File: src/rtl/fb_pkg.sv
// Shared definitions for the frame-buffer block engine.
//   fb_state_e    : engine state encoding
//   GEOM_W        : width of the frame geometry fields (stride/width/height)
//   POS_W         : width of the block position inputs
//   PROD_W        : width at which y*stride + x is formed before truncation
//   DEF_*         : default parameter values for the engine
//   mem_width_ok(): true when a memory word holds exactly one block line
package fb_pkg;

  typedef enum logic [2:0] {
    ST_IDLE,
    ST_RD_REQ,
    ST_RD_WAIT,
    ST_WR,
    ST_DONE
  } fb_state_e;

  localparam int GEOM_W = 12;
  localparam int POS_W  = 11;
  localparam int PROD_W = 23;

  localparam int DEF_MEM_WIDTH  = 64;
  localparam int DEF_BLK_WIDTH  = 8;
  localparam int DEF_BLK_HEIGHT = 8;
  localparam int DEF_ADDR_WIDTH = 21;

  // One memory word must carry one block line of 8-bit pixels.
  function automatic bit mem_width_ok(input int mem_w, input int blk_w);
    return mem_w == blk_w * 8;
  endfunction

endpackage

File: src/rtl/fb_addr_gen.sv
// Address generator shared by the block-read and frame-write paths.
// Forms addr = y_eff*stride + x_eff at PROD_W bits, truncated to ADDR_WIDTH.
// With clamp_en_i set the coordinates are clamped to the frame edge
// (edge replication); with it clear they pass through unchanged.
//   clamp_en_i : apply edge clamping (block reads)
//   x_i, y_i   : requested pixel column / line
//   stride_i   : line pitch in pixels
//   width_i    : frame width in pixels
//   height_i   : frame height in lines
//   addr_o     : resulting pixel/byte address
module fb_addr_gen
  import fb_pkg::*;
#(
  parameter int BLK_WIDTH  = DEF_BLK_WIDTH,
  parameter int ADDR_WIDTH = DEF_ADDR_WIDTH
) (
  input  logic                  clamp_en_i,
  input  logic [GEOM_W-1:0]     x_i,
  input  logic [GEOM_W-1:0]     y_i,
  input  logic [GEOM_W-1:0]     stride_i,
  input  logic [GEOM_W-1:0]     width_i,
  input  logic [GEOM_W-1:0]     height_i,
  output logic [ADDR_WIDTH-1:0] addr_o
);

  localparam logic [GEOM_W-1:0] BLK_W_G = GEOM_W'(BLK_WIDTH);

  logic [GEOM_W-1:0] y_max;
  logic [GEOM_W-1:0] x_max;
  logic [GEOM_W-1:0] x_eff;
  logic [GEOM_W-1:0] y_eff;
  logic [PROD_W-1:0] prod;
  logic [PROD_W-1:0] sum;

  assign y_max = height_i - GEOM_W'(1);
  assign x_max = width_i - BLK_W_G;

  always_comb begin
    // NOTE: every variable assigned in always_comb gets a default first so
    // no path leaves it holding its old value, which would infer a latch.
    x_eff = x_i;
    y_eff = y_i;
    if (clamp_en_i) begin
      if (y_i > y_max) y_eff = y_max;
      // A frame narrower than one block always reads from column 0.
      if (width_i < BLK_W_G)  x_eff = '0;
      else if (x_i > x_max)   x_eff = x_max;
    end
    prod   = PROD_W'(y_eff) * PROD_W'(stride_i);
    sum    = prod + PROD_W'(x_eff);
    addr_o = ADDR_WIDTH'(sum);
  end

endmodule

File: src/rtl/fb_block_engine.sv
// Frame-buffer engine between the pixel pipeline and frame memory.
// Streams a frame into memory in raster order (fb_* handshake) and fetches
// BLK_WIDTH x BLK_HEIGHT blocks one line per memory word, replicating the
// frame edge for lines/columns outside the frame. One outstanding read.
//   clk, reset            : clock, synchronous active-low reset
//   stride_in/width_in/
//   height_in, setup_frame: frame geometry and its latch strobe (IDLE only)
//   x, y, read_block      : block position and fetch start (IDLE only)
//   blk_line, blk_line_rdy,
//   blk_done              : fetched line, its valid pulse, last-line pulse
//   fb_write, fb_data,
//   fb_valid, fb_ready,
//   fb_done               : frame-write start, data handshake, completion
//   busy                  : engine not idle
//   mem_addr, mem_data_out,
//   mem_read, mem_write,
//   mem_ready, mem_data,
//   mem_rvalid            : frame-memory request / return interface
module fb_block_engine
  import fb_pkg::*;
#(
  parameter int MEM_WIDTH  = DEF_MEM_WIDTH,
  parameter int BLK_WIDTH  = DEF_BLK_WIDTH,
  parameter int BLK_HEIGHT = DEF_BLK_HEIGHT,
  parameter int ADDR_WIDTH = DEF_ADDR_WIDTH
) (
  input  logic                  clk,
  input  logic                  reset,
  input  logic [GEOM_W-1:0]     stride_in,
  input  logic [GEOM_W-1:0]     width_in,
  input  logic [GEOM_W-1:0]     height_in,
  input  logic                  setup_frame,
  input  logic [POS_W-1:0]      x,
  input  logic [POS_W-1:0]      y,
  input  logic                  read_block,
  output logic [MEM_WIDTH-1:0]  blk_line,
  output logic                  blk_line_rdy,
  output logic                  blk_done,
  input  logic                  fb_write,
  input  logic [MEM_WIDTH-1:0]  fb_data,
  input  logic                  fb_valid,
  output logic                  fb_ready,
  output logic                  fb_done,
  output logic                  busy,
  output logic [ADDR_WIDTH-1:0] mem_addr,
  output logic [MEM_WIDTH-1:0]  mem_data_out,
  output logic                  mem_read,
  output logic                  mem_write,
  input  logic                  mem_ready,
  input  logic [MEM_WIDTH-1:0]  mem_data,
  input  logic                  mem_rvalid
);

  localparam int ROW_W = (BLK_HEIGHT > 1) ? $clog2(BLK_HEIGHT) : 1;

  if (!mem_width_ok(MEM_WIDTH, BLK_WIDTH)) begin : g_bad_width
    $error("fb_block_engine: MEM_WIDTH must equal BLK_WIDTH*8");
  end

  fb_state_e state_q, state_d;

  logic [GEOM_W-1:0]     stride_q, width_q, height_q;
  logic [POS_W-1:0]      bx_q, by_q;
  logic [ROW_W-1:0]      row_q;
  logic [GEOM_W-1:0]     x_pos_q, y_pos_q;
  logic                  last_q;          // final frame beat already taken
  logic [ADDR_WIDTH-1:0] wr_addr_q;
  logic [MEM_WIDTH-1:0]  wr_data_q;
  logic                  mem_write_q;
  logic [MEM_WIDTH-1:0]  blk_line_q;
  logic                  blk_line_rdy_q;
  logic                  blk_done_q;

  logic                  rd_active;
  logic                  last_row;
  logic                  wr_accept;
  logic                  fb_fire;
  logic [GEOM_W:0]       x_next;          // one extra bit so +BLK_WIDTH cannot wrap
  logic                  line_wrap;
  logic                  last_beat;
  logic [GEOM_W-1:0]     gen_x, gen_y;
  logic [ADDR_WIDTH-1:0] gen_addr;

  assign rd_active = (state_q == ST_RD_REQ);
  assign last_row  = (row_q == ROW_W'(BLK_HEIGHT - 1));
  assign wr_accept = mem_write_q && mem_ready;
  assign fb_fire   = fb_valid && fb_ready;
  assign x_next    = {1'b0, x_pos_q} + (GEOM_W + 1)'(BLK_WIDTH);
  assign line_wrap = (x_next >= {1'b0, width_q});
  assign last_beat = line_wrap && (y_pos_q == (height_q - GEOM_W'(1)));

  // The read path owns the generator while requesting; otherwise it serves
  // the write path, which needs no clamping.
  assign gen_x = rd_active ? GEOM_W'(bx_q) : x_pos_q;
  assign gen_y = rd_active ? (GEOM_W'(by_q) + GEOM_W'(row_q)) : y_pos_q;

  fb_addr_gen #(
    .BLK_WIDTH  (BLK_WIDTH),
    .ADDR_WIDTH (ADDR_WIDTH)
  ) u_addr_gen (
    .clamp_en_i (rd_active),
    .x_i        (gen_x),
    .y_i        (gen_y),
    .stride_i   (stride_q),
    .width_i    (width_q),
    .height_i   (height_q),
    .addr_o     (gen_addr)
  );

  // State register.
  always_ff @(posedge clk) begin
    // NOTE: sequential state uses non-blocking assignments so every register
    // samples pre-edge values regardless of process evaluation order.
    if (!reset) state_q <= ST_IDLE;
    else        state_q <= state_d;
  end

  // Next-state logic.
  always_comb begin
    state_d = state_q;
    unique case (state_q)
      ST_IDLE: begin
        if (setup_frame) begin
          state_d = ST_IDLE;
        end else if (fb_write) begin
          state_d = ((width_q == '0) || (height_q == '0)) ? ST_DONE : ST_WR;
        end else if (read_block) begin
          state_d = ST_RD_REQ;
        end
      end
      ST_RD_REQ:  if (mem_ready)  state_d = ST_RD_WAIT;
      ST_RD_WAIT: if (mem_rvalid) state_d = last_row ? ST_IDLE : ST_RD_REQ;
      ST_WR:      if (last_q && wr_accept) state_d = ST_DONE;
      ST_DONE:    state_d = ST_IDLE;
      default:    state_d = ST_IDLE;
    endcase
  end

  // Outputs.
  always_comb begin
    mem_read     = (state_q == ST_RD_REQ);
    mem_write    = mem_write_q;
    mem_addr     = rd_active ? gen_addr : wr_addr_q;
    mem_data_out = wr_data_q;
    fb_ready     = (state_q == ST_WR) && !last_q && (!mem_write_q || mem_ready);
    fb_done      = (state_q == ST_DONE);
    busy         = (state_q != ST_IDLE);
    blk_line     = blk_line_q;
    blk_line_rdy = blk_line_rdy_q;
    blk_done     = blk_done_q;
  end

  // Datapath registers.
  always_ff @(posedge clk) begin
    if (!reset) begin
      // NOTE: wide data registers are reset too, so every output reads 0
      // out of reset rather than carrying stale contents.
      stride_q       <= '0;
      width_q        <= '0;
      height_q       <= '0;
      bx_q           <= '0;
      by_q           <= '0;
      row_q          <= '0;
      x_pos_q        <= '0;
      y_pos_q        <= '0;
      last_q         <= 1'b0;
      wr_addr_q      <= '0;
      wr_data_q      <= '0;
      mem_write_q    <= 1'b0;
      blk_line_q     <= '0;
      blk_line_rdy_q <= 1'b0;
      blk_done_q     <= 1'b0;
    end else begin
      blk_line_rdy_q <= 1'b0;
      blk_done_q     <= 1'b0;
      unique case (state_q)
        ST_IDLE: begin
          if (setup_frame) begin
            stride_q <= stride_in;
            width_q  <= width_in;
            height_q <= height_in;
          end else if (fb_write) begin
            x_pos_q <= '0;
            y_pos_q <= '0;
            last_q  <= 1'b0;
          end else if (read_block) begin
            bx_q  <= x;
            by_q  <= y;
            row_q <= '0;
          end
        end
        ST_RD_WAIT: begin
          if (mem_rvalid) begin
            blk_line_q     <= mem_data;
            blk_line_rdy_q <= 1'b1;
            blk_done_q     <= last_row;
            if (!last_row) row_q <= row_q + ROW_W'(1);
          end
        end
        ST_WR: begin
          if (wr_accept) mem_write_q <= 1'b0;
          // A new beat may replace the one being accepted in the same cycle.
          if (fb_fire) begin
            wr_addr_q   <= gen_addr;
            wr_data_q   <= fb_data;
            mem_write_q <= 1'b1;
            last_q      <= last_beat;
            if (line_wrap) begin
              x_pos_q <= '0;
              y_pos_q <= y_pos_q + GEOM_W'(1);
            end else begin
              x_pos_q <= x_next[GEOM_W-1:0];
            end
          end
        end
        default: ;
      endcase
    end
  end

endmodule

File: config.mk
export PLATFORM = asap7
export DESIGN_NAME = fb_block_engine
export DESIGN_NICKNAME = d
export VERILOG_FILES = /design/src/rtl/fb_pkg.sv /design/src/rtl/fb_addr_gen.sv /design/src/rtl/fb_block_engine.sv
export SDC_FILE = /design/constraint.sdc
export NUM_CORES = 1
export LEC_CHECK = 0
export BUFFER_PORTS_ARGS = -buffer_cell BUFx3_ASAP7_75t_R
export CORE_UTILIZATION = 50
export CORNER = WC
export DETAILED_ROUTE_END_ITERATION = 12
export PLACE_DENSITY = 0.78
export SYNTH_ARGS = -nofsm -noshare
export SYNTH_HDL_FRONTEND = slang
export SYNTH_SLANG_ARGS = --single-unit
File: constraint.sdc
# times in ps, capacitances in fF
create_clock -name clk -period 5220 [get_ports clk]
set_input_delay 261 -clock clk [delete_from_list [all_inputs] [get_ports clk]]
set_output_delay 261 -clock clk [all_outputs]
set_load 2 [all_outputs]
==> results.ini, run 1 <==
[clock_tree]
root_buffer = BUFx8
cts-resized-gates = 0
postCtsSetupBuffers = 0
h-tree-depth = 1
cts_tree = done
cts.sinks = 238
clock_latency_ps = 127
cts_buffer_depth = 3
clk_pin_slew_ps = 25
holdBufCountCts = 0
cts_buffers = 16

[sta]
worst_clock_skew_ps = 14.4
min_period_ps = 2875
drv_slew = 0
rsz0062_at_grt = false
max-slew-margin-rel_pct = 16.2
finalSetupViolCount = 0
hold_slack_ps = 105
setup_tns_ps = 0
worst_pin_slew_ps = 268
max_freq_mhz = 348
hold_viol = 0
post-route-period-util_pct = 55.1

[worst_setup_path]
critPathRequiredTime_ps = 4959
worstSetupPathType = register to primary output
cpPeakStageDelay_ps = 162
slowest_stage = FAx1
startpoint_type = register
arrival_ps = 2614
crit_path_end_kind = primary output
cp_top_family = adder cells
timing.critical_path.buf_inv = 6
cp_max_fo = 29
crit_path_frequent_cell = MAJx2

[logic_synthesis]
ys_seq_area_share_pct = 26.3
synthDominantCellAreaShare_pct = 26.3
async_reset_ff_share_pct = 0
synth_area_leader_cell = DFFHQNx1
synth_nets = 2549
ys_ff_latch = 238
ys_types = 47
post-synth-top-count-cell = BUFx2
synth-main-ff-cell = DFFHQNx1
synth_commonest_cells = 334 x BUFx2, 322 x INVx1, 238 x DFFHQNx1
synth_warnings = 1
synth_area_leaders = DFFHQNx1 26%, OA211x2 10%, BUFx2 9.2%
synth.avg_cell_area_sq_um = 0.118
syn-cell-area_sq_um = 264
synthCells = 2249

[grt]
grt_pass1_wl_microns = 9050
grt_max_degree = 109
grt_pass1_vias = 17600
grtUsageTotal_pct = 11.1
gr-total-overflow = 0

[layout]
antennaDiodeCount = 0
nets = 2587
instances_no_fill = 2465
syn_to_final_growth_pct = 6.89
drive_above_1_share_pct = 42.5

[floorplan]
fp.dieH_microns = 25.0
row_count = 84
start_util_pct = 50.8
die-area_sq_um = 625
die_x_microns = 25.0
core_sq_um = 521
ios = 350

[run_status]
outcome = finished clean

[routing]
firstDrtPassIters = 4
drt_wl_total_microns = 5840
drt_iter0_drc = 498
num_vias = 19000
wl_per_cell_microns = 2.37
drc = 0
via_per_inst = 7.71
ant_nets = 0

[place]
port-buffer-count = 349
dp_cells = 2437
dpl.hpwl_microns = 4550
gp_congestion = 0.600

[power_and_ir_drop]
ir_drop_mv = 0.327
p_per_area_nw_per_um2 = 918
power_leakage_nw = 3990

[flow_run]
maxCapViolCount = 0

[hold_path]
min_path_type = register to register

flip-flops by register name (all words and copies together), names as in the netlist:
signal	cells
last_q	1
width_q	12
state_q	3
mem_write	1
row_q	3
blk_line_rdy	1
x_pos_q	9
height_q	12
y_pos_q	12
wr_addr_q	21
by_q	11
mem_data_out	64
blk_done	1
blk_line	64
stride_q	12
bx_q	11
worst reg2reg max path: cells and delay by family, from the launching register on:
family / cells / stage delay (ps)
flip-flops: 1 / 132
AND/OR/NAND/NOR: 4 / 361
adder cells (fa/ha/maj): 13 / 858
XOR/XNOR: 2 / 137
AO/OA/AOI/OAI: 11 / 577
buffers and inverters: 5 / 402
where the power goes:
part | leakage, nW | internal, W | switching, W
logic | 3230 | 0.0000751 | 0.0000801
registers | 618 | 0.0000555 | 0.00000783
clock network | 146 | 0.0000206 | 0.0000161
total | 3990 | 0.000151 | 0.000104
worst paths after layout:
path                                    from                         end  cells after the start  slack (ps)
hold / removal    wr_addr_q[14]$_SDFFE_PN0P_  wr_addr_q[14]$_SDFFE_PN0P_                      2         105
setup / recovery     state_q[0]$_SDFFE_PN0P_                mem_addr[19]                     36        2345
setup reg to reg     state_q[0]$_SDFFE_PN0P_  wr_addr_q[19]$_SDFFE_PN0P_                     35        2734
hold reg to reg   wr_addr_q[14]$_SDFFE_PN0P_  wr_addr_q[14]$_SDFFE_PN0P_                      2         105
area by class of cell:
type,count,area [sq um]
clock buffers,23,6.33
inverters,322,14.1
fillers,2609,238
flip-flops and latches,238,69.4
repair buffers,365,31.8
clock inverters,5,0.948
well taps,168,4.90
multi-input cells,1344,155
metal layers:
| metal | vias up | track usage, % | routed length [microns] |
|---|---|---|---|
| M5 | 2 | 3.28 | 301 |
| M2 | 10300 | 25.5 | 2050 |
| M3 | 1409 | 21.4 | 2690 |
| M4 | 260 | 4.08 | 799 |
| M6 | 0 | 0 | 1 |
| M1 | 7057 | - | - |
| M7 | - | 0 | 0 |
cells in the final DEF (no fill, tap or decap), types with 4 or more instances in the layout:
cell type / netlist / layout
AND2x2: 57 / 57
AND3x1: 41 / 41
AND4x1: 12 / 12
AO211x2: 4 / 4
AO21x1: 233 / 233
AO22x1: 7 / 7
AO32x1: 5 / 5
AOI211x1: 10 / 10
AOI21x1: 13 / 13
BUFx16f: 0 / 13
BUFx2: 334 / 12
BUFx3: 0 / 354
DFFHQNx1: 238 / 238
FAx1: 106 / 106
INVx1: 322 / 321
MAJx2: 30 / 30
NAND2x1: 118 / 118
NOR2x1: 119 / 119
NOR3x1: 5 / 5
OA211x2: 227 / 227
OA21x2: 55 / 55
OA222x2: 6 / 6
OA22x2: 7 / 7
OA31x2: 5 / 5
OAI21x1: 22 / 22
OAI22x1: 5 / 5
OR2x2: 59 / 59
OR3x1: 35 / 35
OR4x1: 12 / 12
XNOR2x1: 7 / 7
XNOR2x2: 81 / 81
XOR2x2: 38 / 38
kinds of logic (layout without fill, tap and decap cells):
kind of cell	count (synthesis)	count (layout)	share of synthesized area [%]
compound gates	609	609	25.2
flops	238	238	26.3
xor+xnor	126	126	7.68
simple gates	473	473	16.1
buf+inv	667	715	15.1
fa+ha+maj	136	136	9.67
through the flow:
step / worst slack (ps) / util, % / total power [W] / instance area [sq um]
floorplan: 2929 / - / 0.000207 / 264
global placement: 2549 / 52.9 / 0.000221 / 275
detailed placement: 2509 / 52.9 / 0.000223 / 275
CTS: 2367 / 54.3 / 0.000259 / 283
global route: 2262 / 54.3 / 0.000268 / 283
finish: 2345 / 54.3 / 0.000259 / 283
No activity file was read; power rests on OpenSTA's default activity.
==> run 2: changes to the inputs <==
Settings changed: PLACE_DENSITY 0.78 to 0.8.
Clock period 5220 ps to 2380 ps, I/O delays scaled along.
==> run 2 against run 1 <==
Die area unchanged. Total power increased by 120%. Global-route usage decreased by 0.10 points. Hold slack got worse by 65 ps. Non-clock buffer count increased by 21. Final cell count increased by 0.77%. Final area increased by 0.41%. Combinational power increased by 120%. Clock skew decreased by 2.0 ps. Core utilization increased by 0.22 points.
==> results.ini, run 2 (synthesized netlist as in run 1, its figures left out) <==
[run_status]
outcome = finished clean

[worst_setup_path]
startpoint_type = register
cpPeakStageDelay_ps = 123
slowest_stage = FAx1
arrival_ps = 2195
crit_path_frequent_cell = MAJx2
cp_max_fo = 12
crit_path_end_kind = primary output
critPathRequiredTime_ps = 2261
ff2ff_setup_slack_ps = 320
reg2reg_depth = 35
worstSetupPathType = register to primary output

[hold_path]
whs_path_depth = 2
min_path_type = input port to register

[sta]
setup_tns_ps = 0
hold_viol = 0
min_period_ps = 2314
worst_pin_slew_ps = 281
drv_slew = 0
max-slew-margin-rel_pct = 12.3
finalSetupViolCount = 0
post-route-period-util_pct = 97.2
worst_clock_skew_ps = 12.4
max_freq_mhz = 432

[floorplan]
die_x_microns = 25.0
fp.dieH_microns = 25.0
start_util_pct = 50.8
row_count = 84
core_sq_um = 521
die-area_sq_um = 625
ios = 350

[routing]
drt_wl_total_microns = 5790
drt_iter0_drc = 575
drc = 0
ant_nets = 0
wl_per_cell_microns = 2.33
num_vias = 18800
firstDrtPassIters = 4
wl_m3_microns = 2640
m2Wirelength_microns = 1990
m4_wirelength_microns = 818
via_per_inst = 7.59

[layout]
nets = 2608
drive_above_1_share_pct = 43.3
seq_area_sq_um = 69.4
syn_to_final_growth_pct = 7.33
final_cell_mix = 354 x BUFx3, 321 x INVx1, 235 x DFFHQNx1, 231 x AO21x1, 227 x OA211x2
multi_input_comb_area_sq_um = 155
antennaDiodeCount = 0
fillers = 2560
final_common_cell = BUFx3
final_util_pct = 54.5

[power_and_ir_drop]
clkPwrFrac_pct = 13.4
p_sw_w = 0.000227
ir_drop_mv = 0.647
seqPwrFrac_pct = 24.9
power_leakage_nw = 4030
switching_share_pct = 40.3
power.internal_w = 0.000333
p_per_area_nw_per_um2 = 1990
combPwrFrac_pct = 61.7

[place]
port-buffer-count = 349
dpl.hpwl_microns = 4500
gp_congestion = 0.611

[clock_tree]
cts.sinks = 238
cts_buffers = 16
h-tree-depth = 1
root_buffer = BUFx8
clk_pin_slew_ps = 23
cts_buffer_depth = 3
clock_latency_ps = 126
cts_tree = done
holdBufCountCts = 0

[grt]
gr-total-overflow = 0
grtUsageTotal_pct = 11.0
grt_pass1_wl_microns = 8930
grt_max_degree = 133
grt_pass1_vias = 17500

[flow_run]
maxCapViolCount = 0

## run 2: cell types whose count changed in the layout (fill, tap and decap cells not counted), sizes merged
cell     change
BUF         +21
INV          -1
CKINVDC      -1
## run 2: power by group through the flow
| stage | Combinational, W | Sequential [W] | Clock (W) |
|---|---|---|---|
| global route | 0.000363 | 0.000141 | 0.0000793 |
| floorplan | 0.000315 | 0.000134 | 0 |
| finish | 0.000348 | 0.000140 | 0.0000757 |
| global placement | 0.000337 | 0.000143 | 0 |
| detailed placement | 0.000341 | 0.000143 | 0 |
| CTS | 0.000342 | 0.000140 | 0.0000765 |
## run 2: path summary, 6_finish.rpt
path / start / to
setup / recovery: row_q[1]$_SDFFE_PN0P_ / mem_addr[19]
hold / removal: mem_data[22] / blk_line[22]$_SDFFE_PN0P_
setup reg to reg: row_q[1]$_SDFFE_PN0P_ / wr_addr_q[19]$_SDFFE_PN0P_
hold reg to reg: wr_addr_q[14]$_SDFFE_PN0P_ / wr_addr_q[14]$_SDFFE_PN0P_
## run 2: per-layer routing
metal / part of all wire (%) / GRT usage, % / up-vias
M3: 46 / 21.0 / 1360
M5: 5.9 / 3.88 / 2
M2: 34 / 24.7 / 10100
M1: - / - / 7093
M4: 14 / 4.28 / 281
M7: 0 / 0 / -
M6: 0 / 0 / 0
## run 2: cell type report
| class | count | area share, % |
|---|---|---|
| Multi-Input combinational cell | 1344 | 54.7 |
| Sequential cell | 238 | 24.5 |
| Timing Repair Buffer | 386 | 11.8 |
| Inverter | 322 | 4.97 |
| Clock buffer | 23 | 2.10 |
| Tap cell | 168 | 1.73 |
| Clock inverter | 3 | 0.185 |
## run 2: worst max-delay path: cells and delay by family (launching register included)
kind | cells | cell delay (ps)
adder cells (fa/ha/maj) | 12 | 803
AO/OA/AOI/OAI | 10 | 473
AND/OR/NAND/NOR | 7 | 390
buffers and inverters | 5 | 169
XOR/XNOR | 2 | 123
flip-flops | 1 | 104
## run 2: what timing repair did
item / CTS / global route
endpoints found under the setup margin: 1 / 1
pin swaps: 2 / 11
hold endpoints to repair: 0 / 0
resized for setup: 1 / 6
setup buffers: 4 / 17
## run 2: stage by stage
stage / cells / power, W / worst slack (ps) / hold WS [ps] / cell area (sq um)
global route: 2484 / 0.000584 / -1.66 / 31.6 / 284
finish: 2484 / 0.000564 / 65.7 / 39.7 / 284
floorplan: 2249 / 0.000449 / 231 / 98.5 / 264
global placement: 2437 / 0.000480 / 98.1 / 101 / 275
CTS: 2467 / 0.000558 / 6.13 / 32.2 / 282
detailed placement: 2437 / 0.000484 / 69.0 / 102 / 275
==> run 3: changes to the inputs <==
Settings changed: PLACE_DENSITY 0.8 to 0.77, SYNTH_HIERARCHICAL set to 1, SYNTH_MINIMUM_KEEP_SIZE set to 0.
Clock period 2380 ps to 2530 ps, I/O delays scaled along.
==> run 3 against run 2 <==
Final area increased by 1.2%. Clock skew grew 3.6 ps. First-iteration DRC count grew 18%. Register-to-register slack improved by 58 ps. Synthesized cell count grew 5.1%. Critical path type unchanged. Critical endpoint unchanged. Largest power group unchanged.
==> results.ini, run 3 <==
[sta]
setup_tns_ps = 0
worst_pin_slew_ps = 294
hold_slack_ps = 42.7
worst_clock_skew_ps = 16.1
drv_slew = 0
hold_viol = 0
post-route-period-util_pct = 94.8
finalSetupViolCount = 0
rsz0062_at_grt = false
min_period_ps = 2398
max_freq_mhz = 417
max-slew-margin-rel_pct = 8.02

[logic_synthesis]
synth_warnings = 33
synth_area_leader_cell = DFFHQNx1
ys_seq_area_share_pct = 25.6
synth_area_leaders = DFFHQNx1 26%, OA211x2 10%, BUFx2 9.3%
synth-main-ff-cell = DFFHQNx1
synth.avg_cell_area_sq_um = 0.115
ys_types = 48
post-synth-top-count-cell = INVx1
synthDominantCellAreaShare_pct = 25.6
syn-cell-area_sq_um = 271
synth_nets = 2662
synth_commonest_cells = 385 x INVx1, 344 x BUFx2, 240 x OA211x2
ys_ff_latch = 238
async_reset_ff_share_pct = 0
synthCells = 2363

[clock_tree]
holdBufCountCts = 0
cts_buffer_depth = 3
postCtsSetupBuffers = 0
cts.sinks = 238
clk_pin_slew_ps = 25
clock_latency_ps = 128
cts_buffers = 16
cts-resized-gates = 0
h-tree-depth = 1
cts_tree = done
root_buffer = BUFx8

[floorplan]
die-area_sq_um = 638
ios = 350
fp.dieH_microns = 25.3
start_util_pct = 50.8
row_count = 85
die_x_microns = 25.3
core_sq_um = 533

[routing]
ant_nets = 0
wl_per_cell_microns = 2.37
m4_wirelength_microns = 712
firstDrtPassIters = 4
wl_m3_microns = 3000
num_vias = 19600
drc = 0
via_per_inst = 7.65
drt_iter0_drc = 679
drt_wl_total_microns = 6080
m2Wirelength_microns = 2050

[place]
port-buffer-count = 349
gp_congestion = 0.608
dpl.hpwl_microns = 4680
dpl_cell_area_sq_um = 281

[worst_setup_path]
worstSetupPathType = register to primary output
crit_path_frequent_cell = INVx1
timing.critical_path.buf_inv = 9
cpPeakStageDelay_ps = 125
worstReg2RegStart = state_q[1]$_SDFFE_PN0P_
cp_top_family = compound AO/OA/AOI/OAI gates
reg2reg_depth = 35
crit_path_end_kind = primary output
arrival_ps = 2271
ff2ff_setup_slack_ps = 377
r2r-end = wr_addr_q[19]$_SDFFE_PN0P_
critPathRequiredTime_ps = 2404
cp_max_fo = 21
startpoint_type = register
slowest_stage = OR3x1

[power_and_ir_drop]
p_per_area_nw_per_um2 = 1530
clkPwrFrac_pct = 15.4
seqPwrFrac_pct = 27.9
p_sw_w = 0.000167
combPwrFrac_pct = 56.7
switching_share_pct = 38.0
ir_drop_mv = 0.551
power.internal_w = 0.000268
power_leakage_nw = 4200

[layout]
final_cell_mix = 384 x INVx1, 354 x BUFx3, 240 x OA211x2, 238 x DFFHQNx1, 182 x AO21x1
fillers = 2680
antennaDiodeCount = 0
nets = 2688
final_cell_area_sq_um = 287
syn_to_final_growth_pct = 6.12
final_common_cell = INVx1
drive_above_1_share_pct = 45.0

[grt]
grt_max_degree = 131
grtUsageTotal_pct = 11.2
gr-total-overflow = 0
grt_pass1_wl_microns = 9500
grt_pass1_vias = 18400

[hold_path]
min_path_type = input port to register
min_delay_worst_endpoint = mem_write$_SDFFE_PN0P_
whs_path_depth = 3
holdCritStartpoint = mem_ready

[run_status]
outcome = finished clean

[flow_run]
maxCapViolCount = 0

run 3: cell count changes in the layout (fill, tap and decap cells not counted), moves of 21 or more:
cell / previous run / this run
AO21x1: 231 / 182
AND2x2: 57 / 111
NOR2x1: 119 / 42
OR2x2: 59 / 91
NAND2x1: 117 / 138
AND3x1: 41 / 78
INVx1: 321 / 384
run 3: cells by family after synthesis:
| group | share of synthesized area [%] |
|---|---|
| flops | 25.6 |
| buf+inv | 16.0 |
| simple gates | 18.4 |
| xor+xnor | 7.36 |
| fa+ha+maj | 9.18 |
| compound gates | 23.4 |
run 3: worst min-delay path, stage by stage:
cell     delay, ps
BUFx3           20
AO21x1          27
AOI21x1         13
run 3: power by group through the flow:
stage / registers [W] / clock network, W / logic [W]
floorplan: 0.000124 / 0 / 0.000219
detailed placement: 0.000125 / 0 / 0.000247
global placement: 0.000125 / 0 / 0.000244
CTS: 0.000122 / 0.0000683 / 0.000248
global route: 0.000123 / 0.0000708 / 0.000260
finish: 0.000123 / 0.0000676 / 0.000249
run 3: layout make-up:
| cell class | instances | area (sq um) | area share [%] |
|---|---|---|---|
| tap | 170 | 4.96 | 1.73 |
| inverter | 386 | 16.9 | 5.89 |
| clock inverter | 4 | 0.846 | 0.294 |
| multi-input combinational | 1384 | 158 | 55.0 |
| timing repair buffer | 363 | 31.7 | 11.0 |
| clock buffer | 22 | 5.39 | 1.88 |
| sequential | 238 | 69.4 | 24.2 |
run 3: how the worst max path moves through the flow:
| stage | to | depth (start not counted) | from | slack (ps) |
|---|---|---|---|---|
| finish | mem_addr[19] | 36 | state_q[1]$_SDFFE_PN0P_ | 132 |
| global route | mem_addr[19] | 36 | state_q[1]$_SDFFE_PN0P_ | 40 |
| CTS | mem_addr[19] | 36 | state_q[1]$_SDFFE_PN0P_ | 139 |
| detailed placement | mem_addr[19] | 36 | state_q[1]$_SDFFE_PN0P_ | 281 |
| global placement | mem_addr[19] | 36 | state_q[1]$_SDFFE_PN0P_ | 337 |
| floorplan | mem_addr[19] | 41 | row_q[0]$_SDFFE_PN0P_ | 487 |
run 3: per-layer routing:
metal  up-vias  GRT usage, %  share of wire, %
M1        7371             -                 -
M6           2             0                 0
M7           -             0                 0
M4         323          3.37                12
M3        1430          23.1                49
M2       10500          24.8                34
M5           2          3.28               5.3
run 3: metrics by stage:
stage	util [%]	total power (W)	setup slack (ps)	cells
floorplan	-	0.000343	487	2363
global placement	52.7	0.000369	337	2541
detailed placement	52.7	0.000373	281	2541
CTS	53.9	0.000439	139	2567
global route	53.9	0.000454	39.8	2567
finish	53.9	0.000439	132	2567
